**config.mk**
```make
export PLATFORM = ihp-sg13g2
export DESIGN_NAME = truth_table_sequencer_flat
export DESIGN_NICKNAME = d
export VERILOG_FILES = /design/src/rtl/truth_table_sequencer_if.sv /design/src/rtl/truth_table_sequencer.sv /design/src/flat_wrapper.sv
export SDC_FILE = /design/constraint.sdc
export NUM_CORES = 1
export LEC_CHECK = 0
export CAP_MARGIN = 0
export CORE_MARGIN = 20
export CORE_UTILIZATION = 54
export CTS_CLUSTER_DIAMETER = 100
export DETAILED_ROUTE_END_ITERATION = 10
export DONT_BUFFER_PORTS = 1
export PLACE_DENSITY = 0.83
export SKIP_LAST_GASP = 1
export SLEW_MARGIN = 5
export SYNTH_ARGS = -nofsm -noshare
export SYNTH_HDL_FRONTEND = slang
export SYNTH_SLANG_ARGS = --single-unit
export TNS_END_PERCENT = 100
```
**constraint.sdc**
```tcl
create_clock -name clk_i -period 1.8 [get_ports clk_i]
set_clock_uncertainty 0.2 [all_clocks]
set_input_delay 0.36 -clock clk_i [delete_from_list [all_inputs] [get_ports clk_i]]
set_output_delay 0.36 -clock clk_i [all_outputs]
set_load 0.01 [all_outputs]
```
**src/rtl/truth_table_sequencer_if.sv**
```systemverilog
// Bus between the truth-table sequencer and the gate block / board I/O.
// The master side is the sequencer: it drives stimulus and status, and
// receives start and the gate block's x/y outputs.
interface truth_table_sequencer_if;
  logic       start;
  logic       dut_a;
  logic       dut_b;
  logic       dut_c;
  logic       dut_x;
  logic       dut_y;
  logic       busy;
  logic       done;
  logic       pass;
  logic [3:0] err_count;
  logic       fail_valid;
  logic [2:0] first_fail_vec;

  modport master (
    input  start, dut_x, dut_y,
    output dut_a, dut_b, dut_c, busy, done, pass, err_count,
           fail_valid, first_fail_vec
  );

  modport slave (
    output start, dut_x, dut_y,
    input  dut_a, dut_b, dut_c, busy, done, pass, err_count,
           fail_valid, first_fail_vec
  );
endinterface

```
**src/rtl/truth_table_sequencer.sv**
```systemverilog
// Self-test sweep for the 3-in/2-out gate block: drives all 8 {a,b,c}
// vectors, lets each settle, samples {x,y} against the golden function
// x = ~(c ^ (a&b)), y = a&b, and reports error count / first failure / pass.
module truth_table_sequencer #(
  parameter int unsigned SETTLE_CYCLES = 2,   // 1..15
  parameter bit          STOP_ON_FAIL  = 1'b0
) (
  input logic                    clk_i,
  input logic                    rst_i,
  truth_table_sequencer_if.master bus
);

  typedef enum logic [1:0] {IDLE, SETTLE, SAMPLE, DONE} state_t;

  localparam logic [3:0] CNT_LAST = 4'(SETTLE_CYCLES - 1);

  state_t     state_q;
  logic [2:0] idx_q;
  logic [3:0] cnt_q;
  logic [2:0] vec_q;
  logic       busy_q;
  logic       done_q;
  logic       pass_q;
  logic [3:0] err_q;
  logic       fail_valid_q;
  logic [2:0] first_fail_q;

  logic       mismatch;
  logic [3:0] err_d;

  function automatic logic [1:0] golden(input logic [2:0] v);
    logic a, b, c;
    a = v[2];
    b = v[1];
    c = v[0];
    return {~(c ^ (a & b)), a & b};
  endfunction

  // Compare the gate block against the golden table for the vector under test.
  always_comb begin
    mismatch = ({bus.dut_x, bus.dut_y} != golden(idx_q));
    err_d    = err_q + {3'b000, mismatch};
  end

  // Sweep FSM; every output is a register updated on the transition into
  // the state in which it must be visible.
  always_ff @(posedge clk_i) begin
    if (rst_i) begin
      state_q      <= IDLE;
      idx_q        <= 3'd0;
      cnt_q        <= 4'd0;
      vec_q        <= 3'd0;
      busy_q       <= 1'b0;
      done_q       <= 1'b0;
      pass_q       <= 1'b0;
      err_q        <= 4'd0;
      fail_valid_q <= 1'b0;
      first_fail_q <= 3'd0;
    end else begin
      done_q <= 1'b0;
      case (state_q)
        IDLE: begin
          if (bus.start) begin
            err_q        <= 4'd0;
            fail_valid_q <= 1'b0;
            first_fail_q <= 3'd0;
            pass_q       <= 1'b0;
            idx_q        <= 3'd0;
            cnt_q        <= 4'd0;
            vec_q        <= 3'd0;
            busy_q       <= 1'b1;
            state_q      <= SETTLE;
          end
        end
        SETTLE: begin
          vec_q <= idx_q;
          cnt_q <= cnt_q + 4'd1;
          if (cnt_q == CNT_LAST) state_q <= SAMPLE;
        end
        SAMPLE: begin
          err_q <= err_d;
          if (mismatch && !fail_valid_q) begin
            first_fail_q <= idx_q;
            fail_valid_q <= 1'b1;
          end
          if (idx_q == 3'd7 || (mismatch && STOP_ON_FAIL)) begin
            // pass uses the post-update count so it is valid alongside done
            pass_q  <= (err_d == 4'd0);
            done_q  <= 1'b1;
            busy_q  <= 1'b0;
            vec_q   <= 3'd0;
            state_q <= DONE;
          end else begin
            // present the next vector now so its settle window is full length
            idx_q   <= idx_q + 3'd1;
            vec_q   <= idx_q + 3'd1;
            cnt_q   <= 4'd0;
            state_q <= SETTLE;
          end
        end
        DONE:    state_q <= IDLE;
        default: state_q <= IDLE;
      endcase
    end
  end

  assign bus.dut_a          = vec_q[2];
  assign bus.dut_b          = vec_q[1];
  assign bus.dut_c          = vec_q[0];
  assign bus.busy           = busy_q;
  assign bus.done           = done_q;
  assign bus.pass           = pass_q;
  assign bus.err_count      = err_q;
  assign bus.fail_valid     = fail_valid_q;
  assign bus.first_fail_vec = first_fail_q;

endmodule
```
**src/flat_wrapper.sv**
```systemverilog
// flat-port wrapper written by rule: the top's interface ports become plain ports
module truth_table_sequencer_flat 
#(
  parameter int unsigned SETTLE_CYCLES = 2,           
  parameter bit          STOP_ON_FAIL  = 1'b0
)
  (clk_i, rst_i, bus_start, bus_dut_x, bus_dut_y, bus_dut_a, bus_dut_b, bus_dut_c, bus_busy, bus_done, bus_pass, bus_err_count, bus_fail_valid, bus_first_fail_vec);
  truth_table_sequencer_if bus_i ();
  input logic clk_i;
  input logic rst_i;
  input wire logic [$bits(bus_i.start)-1:0] bus_start;
  input wire logic [$bits(bus_i.dut_x)-1:0] bus_dut_x;
  input wire logic [$bits(bus_i.dut_y)-1:0] bus_dut_y;
  output wire logic [$bits(bus_i.dut_a)-1:0] bus_dut_a;
  output wire logic [$bits(bus_i.dut_b)-1:0] bus_dut_b;
  output wire logic [$bits(bus_i.dut_c)-1:0] bus_dut_c;
  output wire logic [$bits(bus_i.busy)-1:0] bus_busy;
  output wire logic [$bits(bus_i.done)-1:0] bus_done;
  output wire logic [$bits(bus_i.pass)-1:0] bus_pass;
  output wire logic [$bits(bus_i.err_count)-1:0] bus_err_count;
  output wire logic [$bits(bus_i.fail_valid)-1:0] bus_fail_valid;
  output wire logic [$bits(bus_i.first_fail_vec)-1:0] bus_first_fail_vec;
  assign bus_i.start = bus_start;
  assign bus_i.dut_x = bus_dut_x;
  assign bus_i.dut_y = bus_dut_y;
  assign bus_dut_a = bus_i.dut_a;
  assign bus_dut_b = bus_i.dut_b;
  assign bus_dut_c = bus_i.dut_c;
  assign bus_busy = bus_i.busy;
  assign bus_done = bus_i.done;
  assign bus_pass = bus_i.pass;
  assign bus_err_count = bus_i.err_count;
  assign bus_fail_valid = bus_i.fail_valid;
  assign bus_first_fail_vec = bus_i.first_fail_vec;
  truth_table_sequencer #(.SETTLE_CYCLES(SETTLE_CYCLES), .STOP_ON_FAIL(STOP_ON_FAIL)) u_core (.clk_i(clk_i), .rst_i(rst_i), .bus(bus_i));
endmodule
```
-- Word-level counts from Yosys, hierarchy flattened
Index checks and enable logic that the tools add are counted.
- register bits after elaboration: 23
- bits in latches: 0
- memory bits (writable): 0
- bits in read-only memories: 0
- input bits: 5
- output and inout port bits: 14
- word-level logic and storage cells: 66
- memories kept: 0
- add/sub/neg operators: 3
- multiply operators: 0
- divide/modulo/power cells: 0
- $lt $le $gt $ge: 0
- eq/ne operators: 11
- shift operators: 0
- muxes and demuxes: 24
- bitwise logic cells: 4
- reduce and logical (&&, ||, !) cells: 14
- operator list (cell ; count):
    $mux 3 ; 4
    $pmux 3 s2 ; 2
    $pmux 4 s3 ; 1
    $reduce_and 3->1 ; 4
    $pmux 3 s3 ; 1
    $mux 4 ; 2
    $pmux 2 s4 ; 1
    $pmux 4 s2 ; 1
    $mux 1 ; 6
    $mux 2 ; 3
    $ne 2x1->1 const B ; 3
    $pmux 1 s2 ; 3
    $reduce_and 2->1 ; 3
    $add 4x1->4 ; 1
    $add 4x1->4 const B ; 1
    $eq 2x2->1 const B ; 2
    $eq 4x1->1 const B ; 1
    $logic_not 4->1 ; 1
    $ne 2x2->1 const B ; 2
    $add 3x1->3 const B ; 1
    $eq 3x3->1 const B ; 1
    $reduce_bool 3->1 ; 1
    $eq 2x1->1 const B ; 1
    $logic_not 2->1 ; 1
    other kinds (8) ; 9

-- Logic depth before layout (Yosys ltp)
Gate-level depths: netlist (run 1).
- depth after elaboration: 8
- mapped depth: 7
- depth with buffers taken out: 5

-- Worst setup path before layout (run 1)
No wires, ideal clock.
- path type: input to register
- from: in bus_dut_x
- to: reg u_core.first_fail_q[1] (netlist: u_core.bus.first_fail_vec[1])
- setup time: 0.126 ns
- data arrival time: 1.001 ns
- required time: 1.474 ns
- setup slack: 0.473 ns
- stages on the path: 5
- buffers on the path: 0
- cells stage by stage: xor2_1 mux2_2 a21oi_2 nand3_1 a21oi_1
- longest elaborated chain between the ends: 4
- ends and longest elaborated chain (item ; RTL line ; RTL):
    start: declaration ; flat_wrapper.sv:12 ; input wire logic [$bits(bus_i.dut_x)-1:0] bus_dut_x;
    $ne 2x2->1 ; truth_table_sequencer.sv:41 ; mismatch = ({bus.dut_x, bus.dut_y} != golden(idx_q));
    $logic_and 1x1->1 ; truth_table_sequencer.sv:82 ; if (mismatch && !fail_valid_q) begin
    $ne 2x1->1 (no line) ; - ;
    $reduce_and 3->1 (no line) ; - ;
    end signal: assignment ; truth_table_sequencer.sv:83 ; first_fail_q <= idx_q;
    end: declaration ; truth_table_sequencer.sv:26 ; logic [2:0] first_fail_q;
Every way passes these cells.
A chain may end at the register's enable or synchronous reset.

-- Worst setup path in the final report (run 1)
- from: reg u_core.state_q[1]
- to: reg u_core.vec_q[2]
- longest elaborated chain between the ends: 3
- elaborated cells on any way between the ends: 7
- those cells by class: eq/ne: 3; mux: 1; reduce/logical: 3
- ends and longest elaborated chain (item ; RTL line ; RTL):
    start: declaration ; truth_table_sequencer.sv:17 ; state_t state_q;
    start signal: assignment ; truth_table_sequencer.sv:49 ; state_q <= IDLE;
    start signal: assignment ; truth_table_sequencer.sv:72 ; state_q <= SETTLE;
    start signal: assignment ; truth_table_sequencer.sv:78 ; if (cnt_q == CNT_LAST) state_q <= SAMPLE;
    $eq 2x1->1 (tied with other cells) ; truth_table_sequencer.sv:61 ; case (state_q)
    $reduce_bool 3->1 (no line) / $ne 2x2->1 (equally long branches) ; - ;
    $reduce_and 2->1 (no line) ; - ;
    end signal: assignment ; truth_table_sequencer.sv:76 ; vec_q <= idx_q;
    end signal: assignment ; truth_table_sequencer.sv:96 ; vec_q <= idx_q + 3'd1;
    end: declaration ; truth_table_sequencer.sv:20 ; logic [2:0] vec_q;
Several ways; a longest one is shown, not always the timed one.

==> impl_results.md, run 1 <==
- Leakage: 113 nW
- Seq pwr share: 72.7%
- Area Overhead vs Synth: 5.12%
- Switch share: 18.3%
- Metal4 Usage GRT: 0%
- Crit-path cells: buf_1 -> nor2_1 -> nor2_1 -> a21oi_1 -> o21ai_1 -> a21oi_1
- # setup viols final: 0
- Max cap viols: 0
- Syn avg cell area: 16.3 sq um
- Final Worst Setup Slack: 0.388 ns
- Unique masters post-synth: 33
- DR pass1 iterations: 4
- Num CTS Buffers: 5
- Initial Utilization: 57.4%
- Max Clock Freq: 708 MHz
- TritonCTS clock tree: built
- Well-Tap Cells: 0
- Average via count per standard cell: 6.13
- Max Slew Vio Count: 0
- Measured slew at the worst slew-check pin: 0.350 ns
- Worst Path Required: 1.68 ns
- Max stage delay cell, worst path: dfrbpq_1
- Overflow after GRT: 0
- Via count: 1110
- Largest family of logic cells by synthesized area: simple AND/OR/NAND/NOR gates
- Gpl congestion: 0.499
- Maximum vdd drop: 3.08 mV
- Failing checks: max-fanout violations
- Simple-Gate Fraction of Synth Area: 23.9%
- Post-place instance area: 0.00252 sq mm
- Post-route ant nets: 0
- Xor/xnor share of the synthesized area: 2.34%
- Initial antenna violation count: 0
- HP Class: in2reg
- Chip Width: 108 microns
- First-pass GRT wire length: 6540 microns
- Period utilization: 78.5%
- Design area: 0.00261 sq mm
- GR Util All Layers: 5.27%
- Top_reg_cell synth: dfrbpq_1
- Post-Route WL: 4140 microns
- Clock Tree Buf Depth: 2
- Yosys reg bits: 23
- Die height: 108 microns
- Outcome: finished with violations
- Resize count post-CTS: 0
- Compound-cell area share of the yosys netlist: 15.7%
- CTS sink cnt: 23
- Final #Nets: 187
- Clock transition at path regs: 0.07 ns
- Fin util: 60.3%
- Drt wl/cell: 22.9 microns
- Synth Instances: 152
- Worst hold slack: 0.0569 ns
- Relative slew slack: 86.0%
- Most used routing layer: Metal2
- Die area: 0.0116 sq mm
- Finished Layout Cells: 181
- Internal cell power: 0.806 mW
- Starting DRT DRC Count: 67
- Max-fanout violation count: 1
- Critical path class: reg2reg
- Hpwl dp: 3030 microns
- Combinational group share of total power: 10.5%
- Clock period minus worst slack: 1.41 ns
- H-tree depth: 2
- Ys Warns: 1
- Post-Place Setup Slack: 0.382 ns
- DRC Markers: 0
- Worst-path fanout max: 7
- Port bufs: 0
- CP peak stage delay: 0.26 ns
- Crit. End Element: flip-flop
- Pwr Density: 379 mW/mm^2
- Top Ports: 19
- Placed insts: 173
- Metal2 Track Usage GR: 14.4%
- Number of global-route vias before repair: 1076
- Root Driver: buf_2
- Core ar.: 0.00432 sq mm
- Largest net degree at the start of global routing: 23
- Setup TNS: 0 ns
- Clk network pwr share: 16.8%
- Share of cells above drive strength 1: 6.08%
- Clk Latency, worst-skew pair: 0.21 ns
- Proportion of synthesized area in mux cells: 3.95%
- # diodes: 0
- RSZ-0062 raised after global routing: no
- CP Launch Type: flip-flop
- Synthesized area: 0.00248 sq mm
- NetSw: 0.181 mW
- Fin. Hold Viols: 0
- Rows: 17
- Seq/Total Area, Yosys: 45.5%
- Metal3 Use GR: 7.58%
- Design Power: 0.987 mW
- CP arrival: 1.29 ns
synthesized netlist by cell type (2+ instances only):
| library cell | count | area [sq um] |
|---|---|---|
| a21o_1 | 3 | 38.1 |
| a21oi_1 | 16 | 145 |
| a221oi_1 | 2 | 29.0 |
| a22oi_1 | 4 | 43.4 |
| and2_1 | 4 | 36.3 |
| and3_1 | 2 | 25.4 |
| buf_1 | 2 | 14.5 |
| buf_4 | 2 | 29.0 |
| buf_8 | 3 | 70.8 |
| dfrbpq_1 | 23 | 1130 |
| inv_1 | 6 | 32.7 |
| mux2_2 | 3 | 59.9 |
| nand2_1 | 6 | 43.5 |
| nand2b_1 | 6 | 54.4 |
| nand3_1 | 5 | 45.4 |
| nand3b_1 | 2 | 25.4 |
| nand4_1 | 2 | 21.8 |
| nor2_1 | 19 | 138 |
| nor2b_1 | 7 | 63.5 |
| nor3_1 | 5 | 45.4 |
| nor4_1 | 2 | 21.8 |
| o21ai_1 | 13 | 118 |
| or2_1 | 2 | 18.1 |
| xor2_1 | 4 | 58.1 |
cell type report:
class                      instances  area [sq um]
fill                             240          1710
multi-input combinational        113          1140
sequential                        23          1130
tie                               23           167
timing repair buffer              10          90.7
clock buffer                       5          45.4
inverter                           6          32.7
clock inverter                     1          5.44
worst paths after layout:
| kind | slack, ns | cells past startpoint | startpoint | end |
|---|---|---|---|---|
| setup / recovery | 0.39 | 6 | u_core.state_q[1] | u_core.vec_q[2] |
| hold / removal | 0.06 | 2 | rst_i | u_core.state_q[1] |
| hold reg to reg | 0.12 | 2 | u_core.cnt_q[0] | u_core.cnt_q[0] |
| setup reg to reg | 0.39 | 6 | u_core.state_q[1] | u_core.vec_q[2] |
routing by layer:
metal | wire length, microns | vias to the layer above | part of all wire (%)
Metal1 | - | 583 | -
Metal2 | 2290 | 509 | 55
Metal3 | 1800 | 18 | 43
Metal4 | 54 | 0 | 1.3
Metal5 | 0 | - | 0
logic make-up after synthesis:
family | count (synthesis)
muxes | 4
and+or+nand+nor | 66
AOI/OAI and AO/OA | 39
DFF | 23
buffers and inverters | 15
xor gates and xnor gates | 4
other | 1
layout by cell type, fill, tap and decap left out, drive strengths merged:
cell type and n:
dfrbpq 23, tiehi 23, nor2 20, a21oi 17, o21ai 13, buf 13
inv 7, nor2b 7, nand2 6, nand2b 6, nor3 6, nand3 5
xor2 4, and2 4, a22oi 4, a21o 3, mux2 3, nand4 2
and3 2, nand3b 2, or2 2, a221oi 2, nor4 2, dlygate4sd3 2
or3 1, mux4 1, and4 1
critical path, delay by kind of cell, from the launching register on:
kind	cells	cell delay [ns]
AND/OR/NAND/NOR	2	0.34
AO/OA/AOI/OAI	3	0.31
flip-flops	1	0.26
buffers and inverters	1	0.17
power groups by stage:
stage	registers (mW)	logic (mW)	clock network, mW
floorplan	0.729	0.0950	0
global placement	0.731	0.0924	0
detailed placement	0.732	0.0945	0
CTS	0.718	0.0950	0.171
global route	0.718	0.115	0.188
finish	0.718	0.103	0.166
what timing repair did:
action,CTS,global route
hold buffers,0,2
endpoints found under the hold margin,0,17
setup buffers,0,0
sequential cells by signal (all words and copies together) (netlist names):
| name | cells |
|---|---|
| u_core.bus.busy | 1 |
| u_core.bus.done | 1 |
| u_core.bus.err_count | 4 |
| u_core.bus.fail_valid | 1 |
| u_core.bus.first_fail_vec | 3 |
| u_core.bus.pass | 1 |
| u_core.cnt_q | 4 |
| u_core.idx_q | 3 |
| u_core.state_q | 2 |
| u_core.vec_q | 3 |
No activity file was read; power rests on OpenSTA's default activity.
==> run 2, diff against run 1 <==
clock period = 1.39 ns   (was 1.8 ns; I/O delays follow)
==> run 2 against run 1 <==
Against the previous run: the flow now finishes without violations; fmax rose by 6.5%; critical path type unchanged; highest routed layer unchanged; combinational power grew 43%; first-iteration DRC count rose by 76%; clock power rose by 25%.
==> impl_results.md, run 2 (synthesized netlist as in run 1, its figures left out) <==
- RR Startpoint: u_core.idx_q[0]
- Crit path buf inv count: 1 (unchanged)
- Hold Startpoint: bus_start
- Setup TNS: 0 ns (unchanged)
- Commonest non-fill, non-tap cells in the layout: dfrbpq_1 (23), tiehi (23), nor2_1 (19), buf_1 (18), a21oi_1 (16)
- Max-fanout violation count: 0 (-1)
- Crit-path cells: xor2_1 -> mux2_2 -> buf_1 -> mux2_2 -> a22oi_1 -> nor2_1
- Crit. Startpoint: u_core.idx_q[0]
- Drt wl/cell: 22.7 microns (-0.91%)
- Combinational group share of total power: 11.4% (+0.9 points)
- Worst-path fanout max: 6 (-1)
- Leakage: 114 nW (+0.10%)
- Clock transition at path regs: 0.07 ns (about the same)
- Chip Width: 108 microns (unchanged)
- Max Slew Vio Count: 0 (unchanged)
- CP Launch Type: flip-flop
- Number of global-route vias before repair: 1117 (+3.8%)
- Gpl congestion: 0.499 (about the same)
- Switch share: 18.1% (-0.19 points)
- CP arrival: 1.21 ns (-0.08 ns)
- Final Worst Setup Slack: 0.0639 ns (-0.324 ns)
- CP peak stage delay: 0.26 ns (about the same)
- Post-route ant nets: 0 (unchanged)
- Die height: 108 microns (unchanged)
- Seq pwr share: 72.4% (-0.3 points)
- Max cap viols: 0 (unchanged)
- Largest net degree at the start of global routing: 22 (-4.3%)
- First-pass GRT wire length: 6750 microns (+3.3%)
- Internal cell power: 1.05 mW (+30%)
- Overflow after GRT: 0 (unchanged)
- RSZ-0062 raised after global routing: no
- # diodes: 0 (unchanged)
- Metal3 routed WL: 1760 microns (-2.3%)
- # setup viols final: 0 (unchanged)
- Fin. Hold Viols: 0 (unchanged)
- Period utilization: 95.4% (+17 points)
- Post-Route WL: 4360 microns (+5.1%)
- Initial Utilization: 57.4% (unchanged)
- H-tree depth: 2 (unchanged)
- Top Ports: 19 (unchanged)
- Maximum vdd drop: 4.29 mV (+39%)
- Well-Tap Cells: 0 (unchanged)
- Hpwl dp: 3230 microns (+6.6%)
- Finished Layout Cells: 192 (+6.1%)
- DRC Markers: 0 (unchanged)
- Num CTS Buffers: 5 (unchanged)
- HP Class: in2reg
- Core ar.: 0.00432 sq mm (unchanged)
- Share of cells above drive strength 1: 6.25% (+0.17 points)
- Via count: 1225 (+10%)
- Starting DRT DRC Count: 118 (+76%)
- DR pass1 iterations: 4 (unchanged)
- Fin util: 62.2% (+1.9 points)
- Resize count post-CTS: 0 (unchanged)
- Critical path class: reg2reg
- TritonCTS clock tree: built
- Outcome: finished, final reports clean
- Routed length on Metal2: 2280 microns (-0.57%)
- Final #Nets: 198 (+5.9%)
- Worst hold slack: 0.0957 ns (+0.0388 ns)
- Area Overhead vs Synth: 8.42%
- Clk network pwr share: 16.2% (-0.6 points)
- Worst Path Required: 1.27 ns (-0.41 ns)
- Design area: 0.00269 sq mm (+3.1%)
- Placed insts: 178 (+2.9%)
- Die area: 0.0116 sq mm (unchanged)
- CTS sink cnt: 23 (unchanged)
- GR Util All Layers: 5.51% (+0.24 points)
- Relative slew slack: 87.1% (+1.1 points)
- Post-place instance area: 0.00256 sq mm (+1.5%)
- Rows: 17 (unchanged)
- Clk Latency, worst-skew pair: 0.20 ns (about the same)
- Post-Place Setup Slack: 0.0189 ns (-0.363 ns)
- Root Driver: buf_2
- Metal4 routed WL: 320 microns (+490%)
- Crit. End Element: flip-flop
- Average via count per standard cell: 6.38 (+4.0%)
- Crit path max-delay family: multiplexers
- Max Clock Freq: 754 MHz (+6.5%)
- Port bufs: 0 (unchanged)
- Clock Tree Buf Depth: 2 (unchanged)
- Initial antenna violation count: 0 (unchanged)
- NetSw: 0.232 mW (+29%)
- Measured slew at the worst slew-check pin: 0.323 ns (-0.0277 ns)
- Most common cell on crit path: mux2_2
- Design Power: 1.28 mW (+30%)
- Pwr Density: 478 mW/mm^2 (+26%)
- Max stage delay cell, worst path: mux2_2
- Clock period minus worst slack: 1.33 ns (-0.0861 ns)
[run 2: repair_timing]
| action | CTS | global route |
|---|---|---|
| endpoints found under the hold margin | 21 | 2 |
| setup buffers | 0 | 3 |
| setup endpoints to repair | 0 | 1 |
| hold buffers | 1 | 1 |
[run 2: final timing paths]
path         slack [ns]  cells after the start                     to
max                0.06                      6        u_core.bus.pass
max reg2reg        0.06                      6        u_core.bus.pass
min                 0.1                      3  u_core.bus.fail_valid
min reg2reg        0.12                      2        u_core.cnt_q[0]
[run 2: cell type report]
cell class | instances | area (sq um)
multi-input combinational | 113 | 1140
timing repair buffer | 21 | 172
tie | 23 | 167
sequential | 23 | 1130
inverter | 6 | 32.7
clock buffer | 5 | 45.4
fill | 220 | 1630
clock inverter | 1 | 5.44
[run 2: tightest hold or removal path: stages]
cell and delay [ns]:
inv_1 0.03, o21ai_1 0.08, a21oi_1 0.06
[run 2: metal layers]
layer	global-route usage (%)	share of wire (%)
Metal5	0	0
Metal3	7.42	40
Metal4	0.388	7.3
Metal2	15.3	52
[run 2: power by group through the flow]
stage	clock network (mW)	registers (mW)	logic [mW]
final	0.208	0.929	0.147
after CTS	0.215	0.929	0.136
after global routing	0.240	0.929	0.162
after global placement	0	0.946	0.124
after floorplan	0	0.944	0.123
after detailed placement	0	0.947	0.128
